The PDK used here is IHP SG13G2 with a modified .lib file: the timing, capacitance and power values were changed, while the .lef, .gds and wire RC files are unchanged. All results below are for the modified .lib, and differ from what the original PDK gives.

==> config.mk <==
export PLATFORM = ihp-sg13g2
export DESIGN_NAME = lsu
export DESIGN_NICKNAME = d
export VERILOG_FILES = /design/src/rtl/lake_pkg.sv /design/src/rtl/lsu_align.sv /design/src/rtl/lsu.sv
export SDC_FILE = /design/constraint.sdc
export NUM_CORES = 1
export LEC_CHECK = 0
export BUFFER_PORTS_ARGS = -buffer_cell sg13g2_buf_2
export CAP_MARGIN = 20
export CORE_MARGIN = 18
export CORE_UTILIZATION = 50
export CTS_CLUSTER_SIZE = 6
export DETAILED_ROUTE_END_ITERATION = 10
export GPL_ROUTABILITY_DRIVEN = 0
export GPL_TIMING_DRIVEN = 0
export LIB_FILES = /design/modified/sg13g2_stdcell_typ_1p20V_25C.lib
export PLACE_DENSITY = 0.78
export SLEW_MARGIN = 0
export SYNTH_ARGS = -nofsm -noshare
export SYNTH_HDL_FRONTEND = slang
export SYNTH_SLANG_ARGS = --single-unit
==> constraint.sdc <==
create_clock -name i_clk -period 2.6 [get_ports i_clk]
set_input_delay 0.26 -clock i_clk [delete_from_list [all_inputs] [get_ports i_clk]]
set_output_delay 0.26 -clock i_clk [all_outputs]
set_load 0.02 [all_outputs]
==> src/rtl/lake_pkg.sv <==
// Shared types for the load/store unit: bus access formats (funct3 encoding)
// and the transaction FSM states.
package lake_pkg;

  typedef enum logic [2:0] {
    FMT_B  = 3'b000,
    FMT_H  = 3'b001,
    FMT_W  = 3'b010,
    FMT_BU = 3'b100,
    FMT_HU = 3'b101
  } bus_fmt_e;

  typedef enum logic [1:0] {
    IDLE,
    ACCESS,
    RESP
  } lsu_state_e;

endpackage

==> src/rtl/lsu_align.sv <==
// Combinational lane logic: store strobe/data placement, load byte/halfword
// extraction with sign or zero extension, and request legality checking.
module lsu_align
  import lake_pkg::*;
#(
  parameter int XLEN = 32
) (
  input  logic [2:0]      st_fmt_i,
  input  logic [1:0]      st_lo_i,
  input  logic [XLEN-1:0] st_data_i,
  input  logic            r_en_i,
  input  logic            w_en_i,
  output logic [3:0]      wstrb_o,
  output logic [XLEN-1:0] wdata_o,
  output logic            bad_o,
  input  logic [2:0]      ld_fmt_i,
  input  logic [1:0]      ld_lo_i,
  input  logic [XLEN-1:0] ld_word_i,
  output logic [XLEN-1:0] ld_data_o
);

  logic [7:0]  ld_byte;
  logic [15:0] ld_half;

  assign ld_byte = ld_word_i[{ld_lo_i, 3'b000} +: 8];
  assign ld_half = ld_word_i[{ld_lo_i[1], 4'b0000} +: 16];

  always_comb begin
    wstrb_o = 4'b0000;
    wdata_o = st_data_i;
    bad_o   = r_en_i & w_en_i;
    case (st_fmt_i)
      FMT_B, FMT_BU: begin
        wstrb_o = 4'b0001 << st_lo_i;
        wdata_o = {(XLEN/8){st_data_i[7:0]}};
      end
      FMT_H, FMT_HU: begin
        wstrb_o = 4'b0011 << st_lo_i;
        wdata_o = {(XLEN/16){st_data_i[15:0]}};
        if (st_lo_i[0]) bad_o = 1'b1;
      end
      FMT_W: begin
        wstrb_o = 4'b1111;
        if (st_lo_i != 2'b00) bad_o = 1'b1;
      end
      default: bad_o = 1'b1;
    endcase
  end

  always_comb begin
    ld_data_o = ld_word_i;
    case (ld_fmt_i)
      FMT_B:   ld_data_o = {{(XLEN-8){ld_byte[7]}}, ld_byte};
      FMT_BU:  ld_data_o = {{(XLEN-8){1'b0}}, ld_byte};
      FMT_H:   ld_data_o = {{(XLEN-16){ld_half[15]}}, ld_half};
      FMT_HU:  ld_data_o = {{(XLEN-16){1'b0}}, ld_half};
      default: ld_data_o = ld_word_i;
    endcase
  end

endmodule

==> src/rtl/lsu.sv <==
// Load/store unit: single-outstanding valid/ready data-bus transaction with
// word-aligned addressing, byte strobes, extended load data and timeout fault.
module lsu
  import lake_pkg::*;
#(
  parameter int XLEN    = 32,
  parameter int TIMEOUT = 255
) (
  input  logic            i_clk,
  input  logic            i_rst,
  input  logic [2:0]      i_bus_fmt,
  input  logic            i_bus_r_en,
  input  logic            i_bus_w_en,
  input  logic [XLEN-1:0] i_addr,
  input  logic [XLEN-1:0] i_wdata,
  output logic [XLEN-1:0] o_rdata,
  output logic            o_done,
  output logic            o_fault,
  output logic            o_stall,
  output logic            o_bus_valid,
  output logic            o_bus_we,
  output logic [XLEN-1:0] o_bus_addr,
  output logic [3:0]      o_bus_wstrb,
  output logic [XLEN-1:0] o_bus_wdata,
  input  logic            i_bus_ready,
  input  logic [XLEN-1:0] i_bus_rdata
);

  localparam bit          TO_EN   = (TIMEOUT != 0);
  localparam logic [31:0] TO_LAST = 32'(TIMEOUT - 1);

  lsu_state_e      state_q, state_d;
  logic            valid_q, valid_d, we_q, we_d, done_q, done_d, fault_q, fault_d;
  logic [XLEN-1:0] addr_q, addr_d, wdata_q, wdata_d, rdata_q, rdata_d;
  logic [3:0]      wstrb_q, wstrb_d;
  logic [31:0]     cnt_q, cnt_d;
  logic [2:0]      fmt_q, fmt_d;
  logic [1:0]      lo_q, lo_d;

  logic            req, bad;
  logic [3:0]      st_wstrb;
  logic [XLEN-1:0] st_wdata, ld_data;

  assign req = i_bus_r_en | i_bus_w_en;

  lsu_align #(.XLEN(XLEN)) u_align (
    .st_fmt_i  (i_bus_fmt),
    .st_lo_i   (i_addr[1:0]),
    .st_data_i (i_wdata),
    .r_en_i    (i_bus_r_en),
    .w_en_i    (i_bus_w_en),
    .wstrb_o   (st_wstrb),
    .wdata_o   (st_wdata),
    .bad_o     (bad),
    .ld_fmt_i  (fmt_q),
    .ld_lo_i   (lo_q),
    .ld_word_i (i_bus_rdata),
    .ld_data_o (ld_data)
  );

  always_comb begin
    state_d = state_q;
    valid_d = valid_q;
    we_d    = we_q;
    addr_d  = addr_q;
    wstrb_d = wstrb_q;
    wdata_d = wdata_q;
    rdata_d = rdata_q;
    cnt_d   = cnt_q;
    fmt_d   = fmt_q;
    lo_d    = lo_q;
    done_d  = 1'b0;
    fault_d = 1'b0;
    case (state_q)
      IDLE: begin
        if (req) begin
          if (bad) begin
            fault_d = 1'b1;
            state_d = RESP;
          end else begin
            valid_d = 1'b1;
            we_d    = i_bus_w_en;
            addr_d  = {i_addr[XLEN-1:2], 2'b00};
            wstrb_d = i_bus_w_en ? st_wstrb : 4'b0000;
            wdata_d = st_wdata;
            fmt_d   = i_bus_fmt;
            lo_d    = i_addr[1:0];
            cnt_d   = 32'd0;
            state_d = ACCESS;
          end
        end
      end
      ACCESS: begin
        // Ready has priority over a timeout landing in the same cycle.
        if (i_bus_ready) begin
          valid_d = 1'b0;
          if (!we_q) rdata_d = ld_data;
          done_d  = 1'b1;
          state_d = RESP;
        end else if (TO_EN && (cnt_q == TO_LAST)) begin
          valid_d = 1'b0;
          fault_d = 1'b1;
          state_d = RESP;
        end else begin
          cnt_d = cnt_q + 32'd1;
        end
      end
      RESP:    state_d = IDLE;
      default: state_d = IDLE;
    endcase
  end

  always_ff @(posedge i_clk or posedge i_rst) begin
    if (i_rst) begin
      state_q <= IDLE;
      valid_q <= 1'b0;
      we_q    <= 1'b0;
      addr_q  <= '0;
      wstrb_q <= 4'b0000;
      wdata_q <= '0;
      rdata_q <= '0;
      cnt_q   <= 32'd0;
      fmt_q   <= 3'b000;
      lo_q    <= 2'b00;
      done_q  <= 1'b0;
      fault_q <= 1'b0;
    end else begin
      state_q <= state_d;
      valid_q <= valid_d;
      we_q    <= we_d;
      addr_q  <= addr_d;
      wstrb_q <= wstrb_d;
      wdata_q <= wdata_d;
      rdata_q <= rdata_d;
      cnt_q   <= cnt_d;
      fmt_q   <= fmt_d;
      lo_q    <= lo_d;
      done_q  <= done_d;
      fault_q <= fault_d;
    end
  end

  assign o_rdata     = rdata_q;
  assign o_done      = done_q;
  assign o_fault     = fault_q;
  assign o_stall     = req & ~done_q & ~fault_q;
  assign o_bus_valid = valid_q;
  assign o_bus_we    = we_q;
  assign o_bus_addr  = addr_q;
  assign o_bus_wstrb = wstrb_q;
  assign o_bus_wdata = wdata_q;

endmodule

==> ihp-sg13g2_excerpts/config.mk <==
# Excerpt of ihp-sg13g2/config.mk
# A value set with ?= is a default, which the design's own settings replace.
export DONT_USE_CELLS += \
sg13g2_lgcp_1 \
sg13g2_sighold \
sg13g2_slgcp_1 \
sg13g2_dfrbp_2
export CORE_MARGIN ?= 17.5
export PLACE_DENSITY ?= 0.65
export MIN_ROUTING_LAYER    ?= Metal2
export MAX_ROUTING_LAYER    ?= Metal5
==> ihp-sg13g2_excerpts/tech.lef <==
# Excerpt of ihp-sg13g2/lef/sg13g2_tech.lef
LAYER Metal2
  TYPE ROUTING ;
  DIRECTION VERTICAL ;
  PITCH 0.48 ;
  WIDTH 0.20 ;
END Metal2
LAYER Metal3
  TYPE ROUTING ;
  DIRECTION HORIZONTAL ;
  PITCH 0.42 ;
  WIDTH 0.20 ;
END Metal3
LAYER Metal4
  TYPE ROUTING ;
  DIRECTION VERTICAL ;
  PITCH 0.48 ;
  WIDTH 0.20 ;
END Metal4
LAYER Metal5
  TYPE ROUTING ;
  DIRECTION HORIZONTAL ;
  PITCH 0.42 ;
  WIDTH 0.20 ;
END Metal5
# Excerpt of ihp-sg13g2/lef/sg13g2_stdcell.lef
SITE CoreSite
  CLASS CORE ;
  SIZE 0.48 BY 3.78 ;
END CoreSite
==> ihp-sg13g2_excerpts/setRC.tcl <==
# Excerpt of ihp-sg13g2/setRC.tcl
# Resistance in kohm and capacitance in pF, per um of wire. Final timing uses extracted values instead.
set_layer_rc -layer Metal2 -resistance 2.53519E-03 -capacitance 1.69121E-04
set_layer_rc -layer Metal3 -resistance 1.54329E-03 -capacitance 1.82832E-04
set_layer_rc -layer Metal4 -resistance 6.31424E-04 -capacitance 1.66454E-04
set_layer_rc -layer Metal5 -resistance 6.84051E-04 -capacitance 8.57431E-05
set_wire_rc -signal -resistance 2.07259E-03 -capacitance 1.73072E-04
set_wire_rc -clock -resistance 2.48603E-03 -capacitance 1.44812E-04
==> ihp-sg13g2_excerpts/modified/cells.lib <==
/* modified .lib (not the original values) */
/* An excerpt, not the whole library; the values are the modified ones that the flow read. Cells:
   for some kinds of gate, the type with the most instances after synthesis of the first run. Some
   cells of the worst setup path after synthesis of the first run are included. Delay tables are
   given for some arcs of that path, cut to the rows and columns near its slews and loads. Of an
   arc's conditions, only those that set its delay on the path are kept. The other tables are
   samples, cut to their first index points. Everything else is left out. */
/* /design/modified/sg13g2_stdcell_typ_1p20V_25C.lib (modified) */
library (sg13g2_stdcell_typ_1p20V_25C) {
  delay_model : table_lookup;
  capacitive_load_unit (1,pf);
  leakage_power_unit : "1pW";
  time_unit : "1ns";
  voltage_unit : "1V";
  nom_voltage : 1.2;
  power_lut_template (POWER_7x7ds1) {
    variable_1 : input_transition_time;
    variable_2 : total_output_net_capacitance;
  }
  lu_table_template (TIMING_DELAY_7x7ds1) {
    variable_1 : input_net_transition;
    variable_2 : total_output_net_capacitance;
  }
  power_lut_template (passive_POWER_7x1ds1) {
    variable_1 : input_transition_time;
  }
  cell (sg13g2_a21o_2) {
    area : 14.5152;
    pin (X) {
      direction : "output";
      function : "((A1*A2)+B1)";
      timing () {
        related_pin : "A2";
        timing_sense : positive_unate;
        timing_type : combinational;
        when : "!B1";
        cell_rise (TIMING_DELAY_7x7ds1) {
          index_1 ("0.0186, 0.0966");
          index_2 ("0.001, 0.0468, 0.078");
          values ( \
            "0.067556, 0.125562, 0.158662", \
            "0.093117, 0.151572, 0.184675" \
          );
        }
      }
    }
    pin (A1) {
      direction : "input";
      capacitance : 0.00223202;
      rise_capacitance : 0.00220577;
      fall_capacitance : 0.00225828;
    }
    pin (A2) {
      direction : "input";
      capacitance : 0.00222713;
      rise_capacitance : 0.00224798;
      fall_capacitance : 0.00220629;
    }
    pin (B1) {
      direction : "input";
      capacitance : 0.00211637;
      rise_capacitance : 0.00215236;
      fall_capacitance : 0.00208038;
    }
  }
  cell (sg13g2_a21oi_1) {
    area : 9.072;
    cell_leakage_power : 132.793;
    pin (Y) {
      direction : "output";
      function : "!((A1*A2)+B1)";
      internal_power () {
        related_pin : "B1";
        rise_power (POWER_7x7ds1) {
          index_1 ("0.0186, 0.0966, 0.174");
          index_2 ("0.001, 0.0234, 0.039");
          values ( \
            "0.00211659, 0.00253889, 0.00249994", \
            "0.00206049, 0.00230401, 0.00234934", \
            "0.00220583, 0.00223176, 0.00228792" \
          );
        }
      }
    }
    pin (A1) {
      direction : "input";
      capacitance : 0.00232072;
      rise_capacitance : 0.00229916;
      fall_capacitance : 0.00234228;
    }
    pin (A2) {
      direction : "input";
      capacitance : 0.00234811;
      rise_capacitance : 0.00238378;
      fall_capacitance : 0.00231243;
    }
    pin (B1) {
      direction : "input";
      capacitance : 0.00221628;
      rise_capacitance : 0.00227058;
      fall_capacitance : 0.002162;
    }
  }
  cell (sg13g2_a21oi_2) {
    area : 14.5152;
    pin (Y) {
      direction : "output";
      function : "!((A1*A2)+B1)";
      timing () {
        related_pin : "A2";
        timing_sense : negative_unate;
        timing_type : combinational;
        cell_rise (TIMING_DELAY_7x7ds1) {
          index_1 ("0.0186, 0.0966, 0.174");
          index_2 ("0.001, 0.0468");
          values ( \
            "0.0382466, 0.139292", \
            "0.0589114, 0.164142", \
            "0.0709013, 0.185018" \
          );
        }
      }
    }
    pin (A1) {
      direction : "input";
      capacitance : 0.00447604;
      rise_capacitance : 0.00443374;
      fall_capacitance : 0.00451833;
    }
    pin (A2) {
      direction : "input";
      capacitance : 0.00468182;
      rise_capacitance : 0.00475195;
      fall_capacitance : 0.00461168;
    }
    pin (B1) {
      direction : "input";
      capacitance : 0.00434288;
      rise_capacitance : 0.00445187;
      fall_capacitance : 0.00423389;
    }
  }
  cell (sg13g2_and2_1) {
    area : 9.072;
    cell_leakage_power : 209.167;
    pin (X) {
      direction : "output";
      function : "(A*B)";
      timing () {
        related_pin : "A";
        timing_sense : positive_unate;
        timing_type : combinational;
        cell_rise (TIMING_DELAY_7x7ds1) {
          index_1 ("0.0186, 0.0966");
          index_2 ("0.001, 0.0234, 0.039");
          values ( \
            "0.052375, 0.106715, 0.14124", \
            "0.0778049, 0.132914, 0.167379" \
          );
        }
      }
    }
    pin (A) {
      direction : "input";
      capacitance : 0.00284767;
      rise_capacitance : 0.00284969;
      fall_capacitance : 0.00284563;
    }
    pin (B) {
      direction : "input";
      capacitance : 0.00284045;
      rise_capacitance : 0.00290024;
      fall_capacitance : 0.00278067;
    }
  }
  cell (sg13g2_buf_1) {
    area : 7.2576;
    cell_leakage_power : 136.793;
    pin (X) {
      direction : "output";
      function : "A";
    }
    pin (A) {
      direction : "input";
      capacitance : 0.00224076;
      rise_capacitance : 0.0022698;
      fall_capacitance : 0.00221171;
    }
  }
  cell (sg13g2_buf_4) {
    area : 14.5152;
    pin (X) {
      direction : "output";
      function : "A";
      timing () {
        related_pin : "A";
        timing_sense : positive_unate;
        timing_type : combinational;
        cell_fall (TIMING_DELAY_7x7ds1) {
          index_1 ("0.0186, 0.0966");
          index_2 ("0.001, 0.0936");
          values ( \
            "0.0430868, 0.0873857", \
            "0.0688931, 0.113888" \
          );
        }
      }
    }
    pin (A) {
      direction : "input";
      capacitance : 0.00366513;
      rise_capacitance : 0.00382061;
      fall_capacitance : 0.00350966;
    }
  }
  cell (sg13g2_buf_8) {
    area : 23.5872;
    pin (X) {
      direction : "output";
      function : "A";
      timing () {
        related_pin : "A";
        timing_sense : positive_unate;
        timing_type : combinational;
        cell_rise (TIMING_DELAY_7x7ds1) {
          index_1 ("0.0186, 0.0966, 0.174");
          index_2 ("0.001, 0.1872");
          values ( \
            "0.0385506, 0.0888106", \
            "0.0646382, 0.11571", \
            "0.0816104, 0.134037" \
          );
        }
        cell_fall (TIMING_DELAY_7x7ds1) {
          index_1 ("0.0186, 0.0966, 0.174");
          index_2 ("0.001, 0.1872");
          values ( \
            "0.0434982, 0.088723", \
            "0.0691366, 0.115196", \
            "0.0862065, 0.133759" \
          );
        }
      }
    }
    pin (A) {
      direction : "input";
      capacitance : 0.00848012;
      rise_capacitance : 0.00862176;
      fall_capacitance : 0.00833849;
    }
  }
  cell (sg13g2_dfrbpq_1) {
    area : 48.9888;
    cell_leakage_power : 801.51;
    pin (Q) {
      direction : "output";
      function : "IQ";
      timing () {
        related_pin : "CLK";
        timing_sense : non_unate;
        timing_type : rising_edge;
        cell_rise (TIMING_DELAY_7x7ds1) {
          index_1 ("0.0186, 0.0966");
          index_2 ("0.001, 0.0234, 0.039");
          values ( \
            "0.12505, 0.177245, 0.211898", \
            "0.155106, 0.207762, 0.242507" \
          );
        }
      }
    }
    pin (CLK) {
      direction : "input";
      capacitance : 0.00221574;
      rise_capacitance : 0.00237548;
      fall_capacitance : 0.00202938;
      internal_power () {
        rise_power (passive_POWER_7x1ds1) {
          index_1 ("0.0186, 0.0966");
          values ( \
            "0.0115991, 0.0111935" \
          );
        }
      }
    }
    pin (D) {
      direction : "input";
      capacitance : 0.0011357;
      rise_capacitance : 0.00112762;
      fall_capacitance : 0.00114378;
    }
    pin (RESET_B) {
      direction : "input";
      capacitance : 0.00406933;
      rise_capacitance : 0.00407727;
      fall_capacitance : 0.0040627;
    }
    ff (IQ,IQN) {
      clear : "RESET_B'";
      clocked_on : "CLK";
      next_state : "D";
    }
  }
  cell (sg13g2_inv_1) {
    area : 5.4432;
    cell_leakage_power : 70.5636;
    pin (Y) {
      direction : "output";
      function : "!(A)";
      timing () {
        related_pin : "A";
        timing_sense : negative_unate;
        timing_type : combinational;
        cell_rise (TIMING_DELAY_7x7ds1) {
          index_1 ("0.0186, 0.0966, 0.174");
          index_2 ("0.001, 0.0234, 0.039");
          values ( \
            "0.0183026, 0.0755582, 0.114042", \
            "0.0354517, 0.113367, 0.153384", \
            "0.0440188, 0.143317, 0.188001" \
          );
        }
      }
    }
    pin (A) {
      direction : "input";
      capacitance : 0.00286745;
      rise_capacitance : 0.0029192;
      fall_capacitance : 0.00281571;
    }
  }
  cell (sg13g2_mux2_1) {
    area : 18.144;
    cell_leakage_power : 253.729;
    pin (X) {
      direction : "output";
      function : "(!S*A0)+(S*A1)";
      timing () {
        related_pin : "A0";
        timing_sense : positive_unate;
        timing_type : combinational;
        cell_rise (TIMING_DELAY_7x7ds1) {
          index_1 ("0.0186, 0.0966");
          index_2 ("0.001, 0.0234, 0.039");
          values ( \
            "0.0489904, 0.092782, 0.120308", \
            "0.0710123, 0.11501, 0.142596" \
          );
        }
      }
      internal_power () {
        related_pin : "S";
        rise_power (POWER_7x7ds1) {
          index_1 ("0.0186, 0.0966");
          index_2 ("0.001, 0.0234");
          values ( \
            "0.00780602, 0.00813334", \
            "0.00772747, 0.00803819" \
          );
        }
      }
    }
    pin (A0) {
      direction : "input";
      capacitance : 0.00308641;
      rise_capacitance : 0.00313354;
      fall_capacitance : 0.00303927;
    }
    pin (A1) {
      direction : "input";
      capacitance : 0.00320192;
      rise_capacitance : 0.00324886;
      fall_capacitance : 0.00315498;
    }
    pin (S) {
      direction : "input";
      capacitance : 0.00560584;
      rise_capacitance : 0.00565721;
      fall_capacitance : 0.00555447;
    }
  }
  cell (sg13g2_nand2_1) {
    area : 7.2576;
    cell_leakage_power : 108.869;
    pin (Y) {
      direction : "output";
      function : "!(A*B)";
    }
    pin (A) {
      direction : "input";
      capacitance : 0.00317452;
      rise_capacitance : 0.0032204;
      fall_capacitance : 0.00312864;
    }
    pin (B) {
      direction : "input";
      capacitance : 0.00327593;
      rise_capacitance : 0.00340563;
      fall_capacitance : 0.00314622;
    }
  }
  cell (sg13g2_nand3_1) {
    area : 9.072;
    pin (Y) {
      direction : "output";
      function : "!(A*B*C)";
      timing () {
        related_pin : "A";
        timing_sense : negative_unate;
        timing_type : combinational;
        cell_fall (TIMING_DELAY_7x7ds1) {
          index_1 ("0.0186, 0.0966");
          index_2 ("0.001, 0.0234");
          values ( \
            "0.0448082, 0.183848", \
            "0.070809, 0.221423" \
          );
        }
      }
    }
    pin (A) {
      direction : "input";
      capacitance : 0.00316775;
      rise_capacitance : 0.00320731;
      fall_capacitance : 0.00312818;
    }
    pin (B) {
      direction : "input";
      capacitance : 0.00331044;
      rise_capacitance : 0.0034264;
      fall_capacitance : 0.00319448;
    }
    pin (C) {
      direction : "input";
      capacitance : 0.00327709;
      rise_capacitance : 0.00341028;
      fall_capacitance : 0.0031439;
    }
  }
  cell (sg13g2_nor2_1) {
    area : 7.2576;
    cell_leakage_power : 71.3142;
    pin (Y) {
      direction : "output";
      function : "!(A+B)";
      timing () {
        related_pin : "A";
        timing_sense : negative_unate;
        timing_type : combinational;
        cell_rise (TIMING_DELAY_7x7ds1) {
          index_1 ("0.0186, 0.0966");
          index_2 ("0.001, 0.0234");
          values ( \
            "0.0268467, 0.110667", \
            "0.0419908, 0.130586" \
          );
        }
      }
    }
    pin (A) {
      direction : "input";
      capacitance : 0.00273661;
      rise_capacitance : 0.00271096;
      fall_capacitance : 0.00276226;
    }
    pin (B) {
      direction : "input";
      capacitance : 0.00262715;
      rise_capacitance : 0.00269349;
      fall_capacitance : 0.00256081;
    }
  }
  cell (sg13g2_o21ai_1) {
    area : 9.072;
    cell_leakage_power : 203.89;
    pin (Y) {
      direction : "output";
      function : "!((A1+A2)*B1)";
      timing () {
        related_pin : "A1";
        timing_sense : negative_unate;
        timing_type : combinational;
        cell_rise (TIMING_DELAY_7x7ds1) {
          index_1 ("0.0186, 0.0966, 0.174");
          index_2 ("0.001, 0.0234, 0.039");
          values ( \
            "0.0454522, 0.152066, 0.225069", \
            "0.0648368, 0.174102, 0.247297", \
            "0.0774411, 0.19296, 0.266423" \
          );
        }
      }
    }
    pin (A1) {
      direction : "input";
      capacitance : 0.00343898;
      rise_capacitance : 0.00353346;
      fall_capacitance : 0.0033445;
    }
    pin (A2) {
      direction : "input";
      capacitance : 0.00340741;
      rise_capacitance : 0.00359809;
      fall_capacitance : 0.00321673;
    }
    pin (B1) {
      direction : "input";
      capacitance : 0.00327382;
      rise_capacitance : 0.00336561;
      fall_capacitance : 0.00318203;
    }
  }
  cell (sg13g2_or3_1) {
    area : 12.7008;
    cell_leakage_power : 119.485;
    pin (X) {
      direction : "output";
      function : "(A+B+C)";
    }
    pin (A) {
      direction : "input";
      capacitance : 0.0028796;
      rise_capacitance : 0.00289134;
      fall_capacitance : 0.00286786;
    }
    pin (B) {
      direction : "input";
      capacitance : 0.00280567;
      rise_capacitance : 0.00284646;
      fall_capacitance : 0.00276488;
    }
    pin (C) {
      direction : "input";
      capacitance : 0.00266742;
      rise_capacitance : 0.00277432;
      fall_capacitance : 0.00256053;
    }
  }
  cell (sg13g2_or4_1) {
    area : 14.5152;
    pin (X) {
      direction : "output";
      function : "(A+B+C+D)";
      timing () {
        related_pin : "A";
        timing_sense : positive_unate;
        timing_type : combinational;
        cell_fall (TIMING_DELAY_7x7ds1) {
          index_1 ("0.0186, 0.0966");
          index_2 ("0.001, 0.0234");
          values ( \
            "0.214274, 0.314286", \
            "0.244386, 0.344374" \
          );
        }
      }
    }
    pin (A) {
      direction : "input";
      capacitance : 0.00287251;
      rise_capacitance : 0.00288713;
      fall_capacitance : 0.00285789;
    }
    pin (B) {
      direction : "input";
      capacitance : 0.00277184;
      rise_capacitance : 0.0028108;
      fall_capacitance : 0.00273289;
    }
    pin (C) {
      direction : "input";
      capacitance : 0.00273547;
      rise_capacitance : 0.00279206;
      fall_capacitance : 0.0026789;
    }
    pin (D) {
      direction : "input";
      capacitance : 0.00264434;
      rise_capacitance : 0.00276009;
      fall_capacitance : 0.00252859;
    }
  }
  cell (sg13g2_tielo) {
    area : 7.2576;
    cell_leakage_power : 94.2922;
    pin (L_LO) {
      direction : "output";
      function : "0";
    }
  }
  cell (sg13g2_xor2_1) {
    area : 14.5152;
    cell_leakage_power : 155.246;
    pin (X) {
      direction : "output";
      function : "(A^B)";
      timing () {
        related_pin : "A";
        timing_sense : non_unate;
        timing_type : combinational;
        cell_rise (TIMING_DELAY_7x7ds1) {
          index_1 ("0.0186, 0.0966");
          index_2 ("0.001, 0.0234");
          values ( \
            "0.0616625, 0.2002", \
            "0.0917066, 0.234955" \
          );
        }
      }
    }
    pin (A) {
      direction : "input";
      capacitance : 0.00620489;
      rise_capacitance : 0.00627874;
      fall_capacitance : 0.00613103;
    }
    pin (B) {
      direction : "input";
      capacitance : 0.00554646;
      rise_capacitance : 0.00563411;
      fall_capacitance : 0.00545881;
    }
  }
}
Results with the modified .lib:
* Cells and area after synthesis of the first run, for the excerpt's cell types
Cells by type:
- dfrbpq_1 | count 141, total area 6907.4 um^2
- a21oi_1 | count 71, total area 644.1 um^2
- nor2_1 | count 69, total area 500.8 um^2
- mux2_1 | count 62, total area 1124.9 um^2
- nand2_1 | count 59, total area 428.2 um^2
- o21ai_1 | count 41, total area 372.0 um^2
- buf_1 | count 39, total area 283.0 um^2
- and2_1 | count 19, total area 172.4 um^2
- nand3_1 | count 17, total area 154.2 um^2
- inv_1 | count 17, total area 92.5 um^2
- xor2_1 | count 14, total area 203.2 um^2
- or3_1 | count 9, total area 114.3 um^2
- buf_8 | count 3, total area 70.8 um^2
- a21oi_2 | count 2, total area 29.0 um^2
- buf_4 | count 2, total area 29.0 um^2
- a21o_2 | count 1, total area 14.5 um^2
- or4_1 | count 1, total area 14.5 um^2
- tielo | count 1, total area 7.3 um^2
- other types (16) | count 103, total area 1189.8 um^2
- total | count 671, total area 12352.0 um^2

* Cell delays on the worst setup path before layout of the first run
No wires, ideal clock.
Launch: path type input port to flip-flop, input arrival 0.2600 ns
Arc by arc:
- buf_8 | pins A to X, edge in and out fall to fall, input transition 0.0000 ns, fanout 5, output load 0.0122 pF, cell delay 0.0401 ns
- or4_1 | pins A to X, edge in and out fall to fall, input transition 0.0135 ns, fanout 2, output load 0.0051 pF, cell delay 0.2304 ns
- a221oi_1 | pins B2 to Y, edge in and out fall to rise, input transition 0.0559 ns, fanout 1, output load 0.0026 pF, cell delay 0.1019 ns
- buf_2 | pins A to X, edge in and out rise to rise, input transition 0.0783 ns, fanout 7, output load 0.0213 pF, cell delay 0.0802 ns
- a21o_2 | pins A2 to X, edge in and out rise to rise, input transition 0.0388 ns, fanout 1, output load 0.0086 pF, cell delay 0.0838 ns
- buf_8 | pins A to X, edge in and out rise to rise, input transition 0.0276 ns, fanout 7, output load 0.0290 pF, cell delay 0.0491 ns
- nand3_1 | pins A to Y, edge in and out rise to fall, input transition 0.0195 ns, fanout 1, output load 0.0035 pF, cell delay 0.0607 ns
- buf_4 | pins A to X, edge in and out fall to fall, input transition 0.0566 ns, fanout 5, output load 0.0270 pF, cell delay 0.0682 ns
- buf_16 | pins A to X, edge in and out fall to fall, input transition 0.0251 ns, fanout 10, output load 0.0326 pF, cell delay 0.0496 ns
- or3_1 | pins C to X, edge in and out fall to fall, input transition 0.0154 ns, fanout 1, output load 0.0046 pF, cell delay 0.1420 ns
- a21oi_2 | pins A2 to Y, edge in and out fall to rise, input transition 0.0450 ns, fanout 1, output load 0.0011 pF, cell delay 0.0455 ns
At the end point: arrival 1.2116 ns, required time 2.5045 ns, setup slack 1.2929 ns

Results with the modified .lib:
==> metrics.txt, run 1 <==
status finished with violations; violated checks max-fanout violations; Comb power frac 23.3%; final hold viol count 0; global routing's busiest layer Metal2; sw frac 26.5%; Unique masters post-synth 34; syn_area_per_cell 18.4 µm²; vias in the first global route 6160; clk slew on worst S/H paths 0.02 ns; fraction of power consumed by the clock network 23.6%; CTS Buf Count 49; Metal3 GRT Util 15.9%; Iter 0 DRT Violations 363; Die Span X 193 µm; Metal4 Usage GRT 0.527%; switching power 2.27 mW; PwrDens 529 nW/µm²; DP HPWL 22.9 mm; CP max FO 8; Die Area 37300 µm²; Final Cycle Share 54.7%; CTS tree built; PnR worst setup slack 1.18 ns; max-fanout violation count 1; PortBufs 204; Slew HR 90.2%; post-route ant nets 0; hold_buf cts 0; register area share after synthesis 55.9%; TritonCTS Sinks 141; Final nets 1086; Syn. warnings 1; RSZ-0062 raised after global routing no; final setup violation count 0; Clock Path Buffers 3; post-CTS resize count 0; drt pass-1 iters 5; Post-route DRC 0; Mapped Area 12400 µm²; Max Slew Vio Count 0; Worst setup EP type flip-flop; gr ovfl total 0; synth-to-layout area growth 31.2%; Int Pwr 6.30 mW; area occupied by registers 6910 µm²; Worst EP arrival 1.56 ns; final WL 29.5 mm; Ports 209; Chip Height 193 µm; f_max 0.703 GHz; flop and latch count out of synthesis 141; H-tree level count 5; Worst EP required 2.74 ns; dpl cell area 14600 µm²; Fillers 1157; Startpoint Class flip-flop; std cell rows 41; Total GRT Usage 10.5%; Antenna diodes 0; initial core utilization 50.9%; tap cells 0; pre-CTS WS 1.08 ns; Tmin final 1.42 ns; Clock Latency Late Sink 0.24 ns; share of power burned in registers 53.0%; final std cell area, no fill 16200 µm²; Power Total 8.57 mW; Mapped Cells 671; largest net degree at the start of global routing 17; DR WL/cell 29.7 µm; ratio of cells with drive above 1 in the final layout 27.1%; GR Layer Usage Metal2 26.8%; Peak VDD IR 0.00594 V; clock skew 0.00667 ns; Core Region 24300 µm²; first-pass GRT wire length 44.4 mm; worst hold slack 0.148 ns; initial antenna violation count 0; via count 5977; Fin Setup TNS 0 ns; Multi-input gate area 4860 µm²; Root Driver buf_8; Worst-Margin Slew 0.247 ns; max cap viols 0; setup bufs post-CTS 0; total leakage power 949 nW; CP Class flip-flop to flip-flop; vias per cell 6.02; worst min-delay path category input port to flip-flop
-- worst max-delay path: stages, from the launching register on --
cell,delay (ns)
dfrbpq_1,0.17
nand3_1,0.14
nor4_2,0.24
and4_1,0.17
buf_2,0.08
nand3_1,0.09
buf_4,0.07
buf_16,0.05
buf_1,0.09
nor3_1,0.11
mux2_1,0.12
-- cell usage in the layout (no fill, tap or decap), drive strengths merged, types with 12 or more instances in the layout --
master / instances
a21oi: 73
a22oi: 12
and2: 19
buf: 372
dfrbpq: 141
inv: 17
mux2: 62
nand2: 59
nand3: 17
nor2: 69
nor2b: 18
o21ai: 41
xor2: 14
-- state kept, by name (all words and copies together), names as in the netlist --
| register | flops |
|---|---|
| cnt_q | 32 |
| fmt_q | 3 |
| lo_q | 2 |
| o_bus_addr | 30 |
| o_bus_valid | 1 |
| o_bus_wdata | 32 |
| o_bus_we | 1 |
| o_bus_wstrb | 4 |
| o_done | 1 |
| o_fault | 1 |
| o_rdata | 32 |
| state_q | 2 |
-- per-stage QoR --
step	utilization, %	cells
floorplan	-	672
global placement	58.6	876
detailed placement	60.2	931
CTS	66.8	993
global route	66.8	993
finish	66.8	993
-- power groups by stage --
stage	Combinational [mW]	Clock [mW]	Sequential, mW
floorplan	0.734	0	4.95
global placement	1.92	0	4.56
detailed placement	1.99	0	4.56
CTS	2.01	2.04	4.55
global route	2.18	2.14	4.62
finish	2.00	2.03	4.55
-- synthesized netlist by cell type --
library cell / n / area (µm²)
dfrbpq_1: 141 / 6910
a21oi_1: 71 / 644
nor2_1: 69 / 501
mux2_1: 62 / 1120
nand2_1: 59 / 428
o21ai_1: 41 / 372
buf_1: 39 / 283
and2_1: 19 / 172
nor2b_1: 18 / 163
inv_1: 17 / 92.5
nand3_1: 17 / 154
xor2_1: 14 / 203
a22oi_1: 12 / 130
nand2b_1: 11 / 99.8
a21o_1: 10 / 127
nand4_1: 9 / 98.0
or3_1: 9 / 114
a221oi_1: 8 / 116
nor4_1: 7 / 76.2
buf_2: 6 / 54.4
nor3_1: 6 / 54.4
xnor2_1: 5 / 72.6
or2_1: 4 / 36.3
and4_1: 3 / 43.5
buf_8: 3 / 70.8
a21oi_2: 2 / 29.0
buf_4: 2 / 29.0
a21o_2: 1 / 14.5
and3_1: 1 / 12.7
buf_16: 1 / 45.4
mux4_1: 1 / 38.1
nor4_2: 1 / 21.8
or4_1: 1 / 14.5
tielo: 1 / 7.26
-- final cells by class --
type	instances	share of cell area, %
plain buffers	51	2.98
repair buffers	259	13.9
inverters	17	0.571
tie cells	2	0.0896
flip-flops and latches	141	42.6
clock buffers	62	9.86
multi-input cells	461	30.0
-- cell families (layout without fill, tap and decap cells) --
kind of cell | Yosys count | after routing | synth area share [%]
xor gates and xnor gates | 19 | 19 | 2.23
and+or+nand+nor | 234 | 234 | 16.1
other | 1 | 2 | 0.0588
buffers and inverters | 68 | 389 | 4.66
AOI/OAI and AO/OA | 145 | 145 | 11.6
DFF | 141 | 141 | 55.9
muxes | 63 | 63 | 9.42
-- metal layers --
layer | share of wire (%) | wire length [µm] | vias to the layer above
Metal1 | - | - | 3065
Metal2 | 54 | 15900 | 2766
Metal3 | 43 | 12600 | 146
Metal4 | 3.5 | 1040 | 0
Metal5 | 0 | 0 | -
-- final timing paths --
check,slack (ns),to,depth (start not counted),start
max,1.18,cnt_q[31]$_DFFE_PP0P_,10,cnt_q[5]$_DFFE_PP0P_
min,0.15,o_bus_addr[30]$_DFFE_PP0P_,2,i_addr[30]
max reg2reg,1.18,cnt_q[31]$_DFFE_PP0P_,10,cnt_q[5]$_DFFE_PP0P_
min reg2reg,0.21,state_q[1]$_DFFE_PP0P_,1,state_q[1]$_DFFE_PP0P_
max in group asynchronous,1.81,cnt_q[27]$_DFFE_PP0P_,6,i_rst
min in group asynchronous,0.42,o_bus_addr[24]$_DFFE_PP0P_,4,i_rst
Note: power is estimated with default switching activity, not from simulation.
==> inputs of run 2 (changes only) <==
- ABC_AREA: unset -> 1
- clock period: 2.6 -> 1.4 ns (I/O delays scaled with it)
Results with the modified .lib:
==> metrics.txt, run 2 <==
gr ovfl total 0 (unchanged); Worst-Margin Slew 0.277 ns (+0.0300 ns); CTS tree built; DR WL/cell 27.8 µm (-6.6%); final setup violation count 0 (unchanged); wl on Metal2 15.0 mm (-5.7%); Hold Path Sink o_bus_addr[17]$_DFFE_PP0P_; largest area contributor in the netlist dfrbpq_1; Tmin final 1.23 ns (-0.192 ns); Final Cycle Share 87.8% (+33 points); Antenna diodes 0 (unchanged); Unique masters post-synth 32 (-5.9%); register area share after synthesis 54.6% (-1.4 points); worst hold start i_addr[17]; area occupied by registers 6910 µm² (unchanged); std cell rows 41 (unchanged); Iter 0 DRT Violations 312 (-14%); largest family of logic cells by synthesized area simple AND/OR/NAND/NOR gates; Worst EP arrival 1.37 ns (-0.19 ns); initial core utilization 51.4% (+0.49 points); via count 6652 (+11%); register-to-register setup slack 0.17 ns (-1.01 ns); Slew HR 89.0% (-1.2 points); ratio of cells with drive above 1 in the final layout 29.3% (+2.2 points); max-fanout violation count 1 (unchanged); Post-route DRC 0 (unchanged); DR WL Metal4 1.37 mm (+32%); CP Class flip-flop to flip-flop; RSZ-0062 raised after global routing no; most common cell in the synthesized netlist dfrbpq_1; Max Slew Vio Count 0 (unchanged); CTS Buf Count 49 (unchanged); top post-synthesis cells by area dfrbpq_1 55%, a21oi_1 8.0%, nor2_1 6.6%; simple-gate portion of the synthesized area 17.6% (+1.4 points); pre-CTS WS 0.0897 ns (-0.995 ns); syn_area_per_cell 16.2 µm² (-12%); initial antenna violation count 0 (unchanged); first-pass GRT wire length 47.0 mm (+5.8%); CP max FO 8 (unchanged); Syn. warnings 1 (unchanged); Mapped Cells 781 (+16%); total leakage power 938 nW (-1.2%); xor/xnor share of the synthesized area 0% (-2.2 points); Total GRT Usage 10.6% (+0.095 points); R2R depth 16 (+6); Clock Path Buffers 3 (unchanged); tap cells 0 (unchanged); Root Driver buf_8; max cap viols 0 (unchanged); Power Total 16.1 mW (+87%); Final nets 1213 (+12%); DP HPWL 23.9 mm (+4.4%); final WL 31.1 mm (+5.4%); status finished with violations; commonest cells after routing, fill and taps aside 219 x buf_2, 141 x dfrbpq_1, 122 x inv_1, 116 x nor2_1, 112 x a21oi_1; Chip Height 195 µm (+1.0%); vias in the first global route 6871 (+12%); top cells by count, synth 141 x dfrbpq_1, 123 x inv_1, 116 x nor2_1, 112 x a21oi_1, 43 x nor3_1; Fin Setup TNS 0 ns (unchanged); multiplexer share of the synthesized area 4.44% (-5.0 points); clock skew 0.00883 ns (+0.00216 ns); Top FF cell, synth dfrbpq_1; PnR worst setup slack 0.170 ns (-1.01 ns); largest net degree at the start of global routing 17 (unchanged); Startpoint Class flip-flop; Fillers 1145 (-1.0%); PortBufs 206 (+0.98%); violated checks max-fanout violations; worst reg2reg endpoint cnt_q[29]$_DFFE_PP0P_; TritonCTS Sinks 141 (unchanged); Metal3 WL 14.7 mm (+17%); Critical R2R Launch state_q[0]$_DFFE_PP0P_; worst min-delay path category input port to flip-flop; final hold viol count 0 (unchanged); Mapped Area 12700 µm² (+2.5%); Multi-input gate area 4620 µm² (-5.0%); Worst setup EP type flip-flop; Peak VDD IR 0.0364 V (+510%); worst hold slack 0.0316 ns (-0.116 ns); Worst EP required 1.54 ns (-1.20 ns); Core Region 24600 µm² (+1.5%); post-route ant nets 0 (unchanged); WHS Path Cells 2 (unchanged); complex-gate fraction of the synthesized area 14.5% (+2.9 points); post-layout instance count excluding filler cells 1120 (+13%); Inst Count DP 1046 (+12%); Yosys top cell area share 54.6% (-1.4 points); Clock Latency Late Sink 0.24 ns (about the same); vias per cell 5.94 (-1.3%); setup bufs post-CTS 0 (unchanged); f_max 0.813 GHz (+16%); flop and latch count out of synthesis 141 (unchanged); drt pass-1 iters 5 (unchanged); Die Span X 195 µm (+1.0%); synth-to-layout area growth 32.3%; Die Area 38100 µm² (+2.0%); clk slew on worst S/H paths 0.02 ns (about the same); H-tree level count 5 (unchanged); commonest non-fill, non-tap cell in the layout buf_2; Ports 209 (unchanged); PwrDens 958 nW/µm² (+81%)
==> run 2: cell count changes after synthesis, sizes merged, moves of 11 or more <==
cell and change:
a221oi +14, o21ai -18, a21oi +40, mux2 -31, inv +117, and2 -19, nor3 +51, nand3 -14
a22oi +11, buf -14, nand2 -21, xor2 -14, nor2 +61
==> run 2: worst max path at each step <==
stage | startpoint | endpoint | slack [ns] | cells after the start
floorplan | i_rst | cnt_q[0]$_DFFE_PP0P_ | 0.25 | 1
global placement | i_rst | o_bus_wdata[18]$_DFFE_PP0P_ | -0.22 | 2
detailed placement | i_bus_fmt[1] | o_bus_addr[16]$_DFFE_PP0P_ | 0.09 | 13
CTS | state_q[0]$_DFFE_PP0P_ | cnt_q[29]$_DFFE_PP0P_ | 0.11 | 16
global route | state_q[0]$_DFFE_PP0P_ | cnt_q[29]$_DFFE_PP0P_ | 0.06 | 16
finish | state_q[0]$_DFFE_PP0P_ | cnt_q[29]$_DFFE_PP0P_ | 0.17 | 16
==> run 2: stage by stage <==
step,util (%),cell area [µm²]
final,68.1,16800
after CTS,67.3,16600
after detailed placement,60.8,15000
after global routing,68.1,16800
after global placement,59.1,14500
after floorplan,-,12700
==> run 2: cells by family (layout without fill, tap and decap cells) <==
family	Yosys count	after routing
AOI/OAI and AO/OA	183	183
muxes	31	31
other	1	2
buffers and inverters	171	509
DFF	141	141
and+or+nand+nor	254	254
==> run 2: final cells by class <==
class | instances | area share (%)
multi-input cells | 468 | 27.6
clock buffers | 62 | 9.54
flip-flops and latches | 141 | 41.2
tie cells | 2 | 0.0866
plain buffers | 37 | 2.15
inverters | 134 | 4.59
repair buffers | 276 | 14.8
==> run 2: where the power goes <==
part,internal [mW],switching [mW]
Sequential,7.85,0.518
Combinational,1.37,2.56
Clock,2.40,1.36
Total,11.6,4.44
==> run 2: layer usage <==
layer / share of wire, % / vias up / global-route usage, %
Metal5: 0.13 / - / 0
Metal4: 4.4 / 8 / 0.462
Metal1: - / 3372 / -
Metal2: 48 / 3048 / 25.0
Metal3: 47 / 224 / 17.8
==> run 2: worst max-delay path, cell delays in order (launching register included) <==
cell	delay (ns)
dfrbpq_1	0.15
inv_2	0.03
nor2_2	0.09
inv_4	0.04
buf_1	0.10
nor2_1	0.06
nor2b_2	0.09
nor2b_2	0.03
nor2_2	0.04
buf_8	0.05
buf_2	0.10
inv_8	0.04
buf_8	0.05
buf_1	0.10
nor4_2	0.11
nor2_1	0.04
nor2b_1	0.03
==> run 2: repair_timing <==
item                       in CTS  in global routing
resized for setup               0                  1
hold endpoints to repair        0                 12
setup endpoints to repair       0                  1
hold buffers                    0                 12
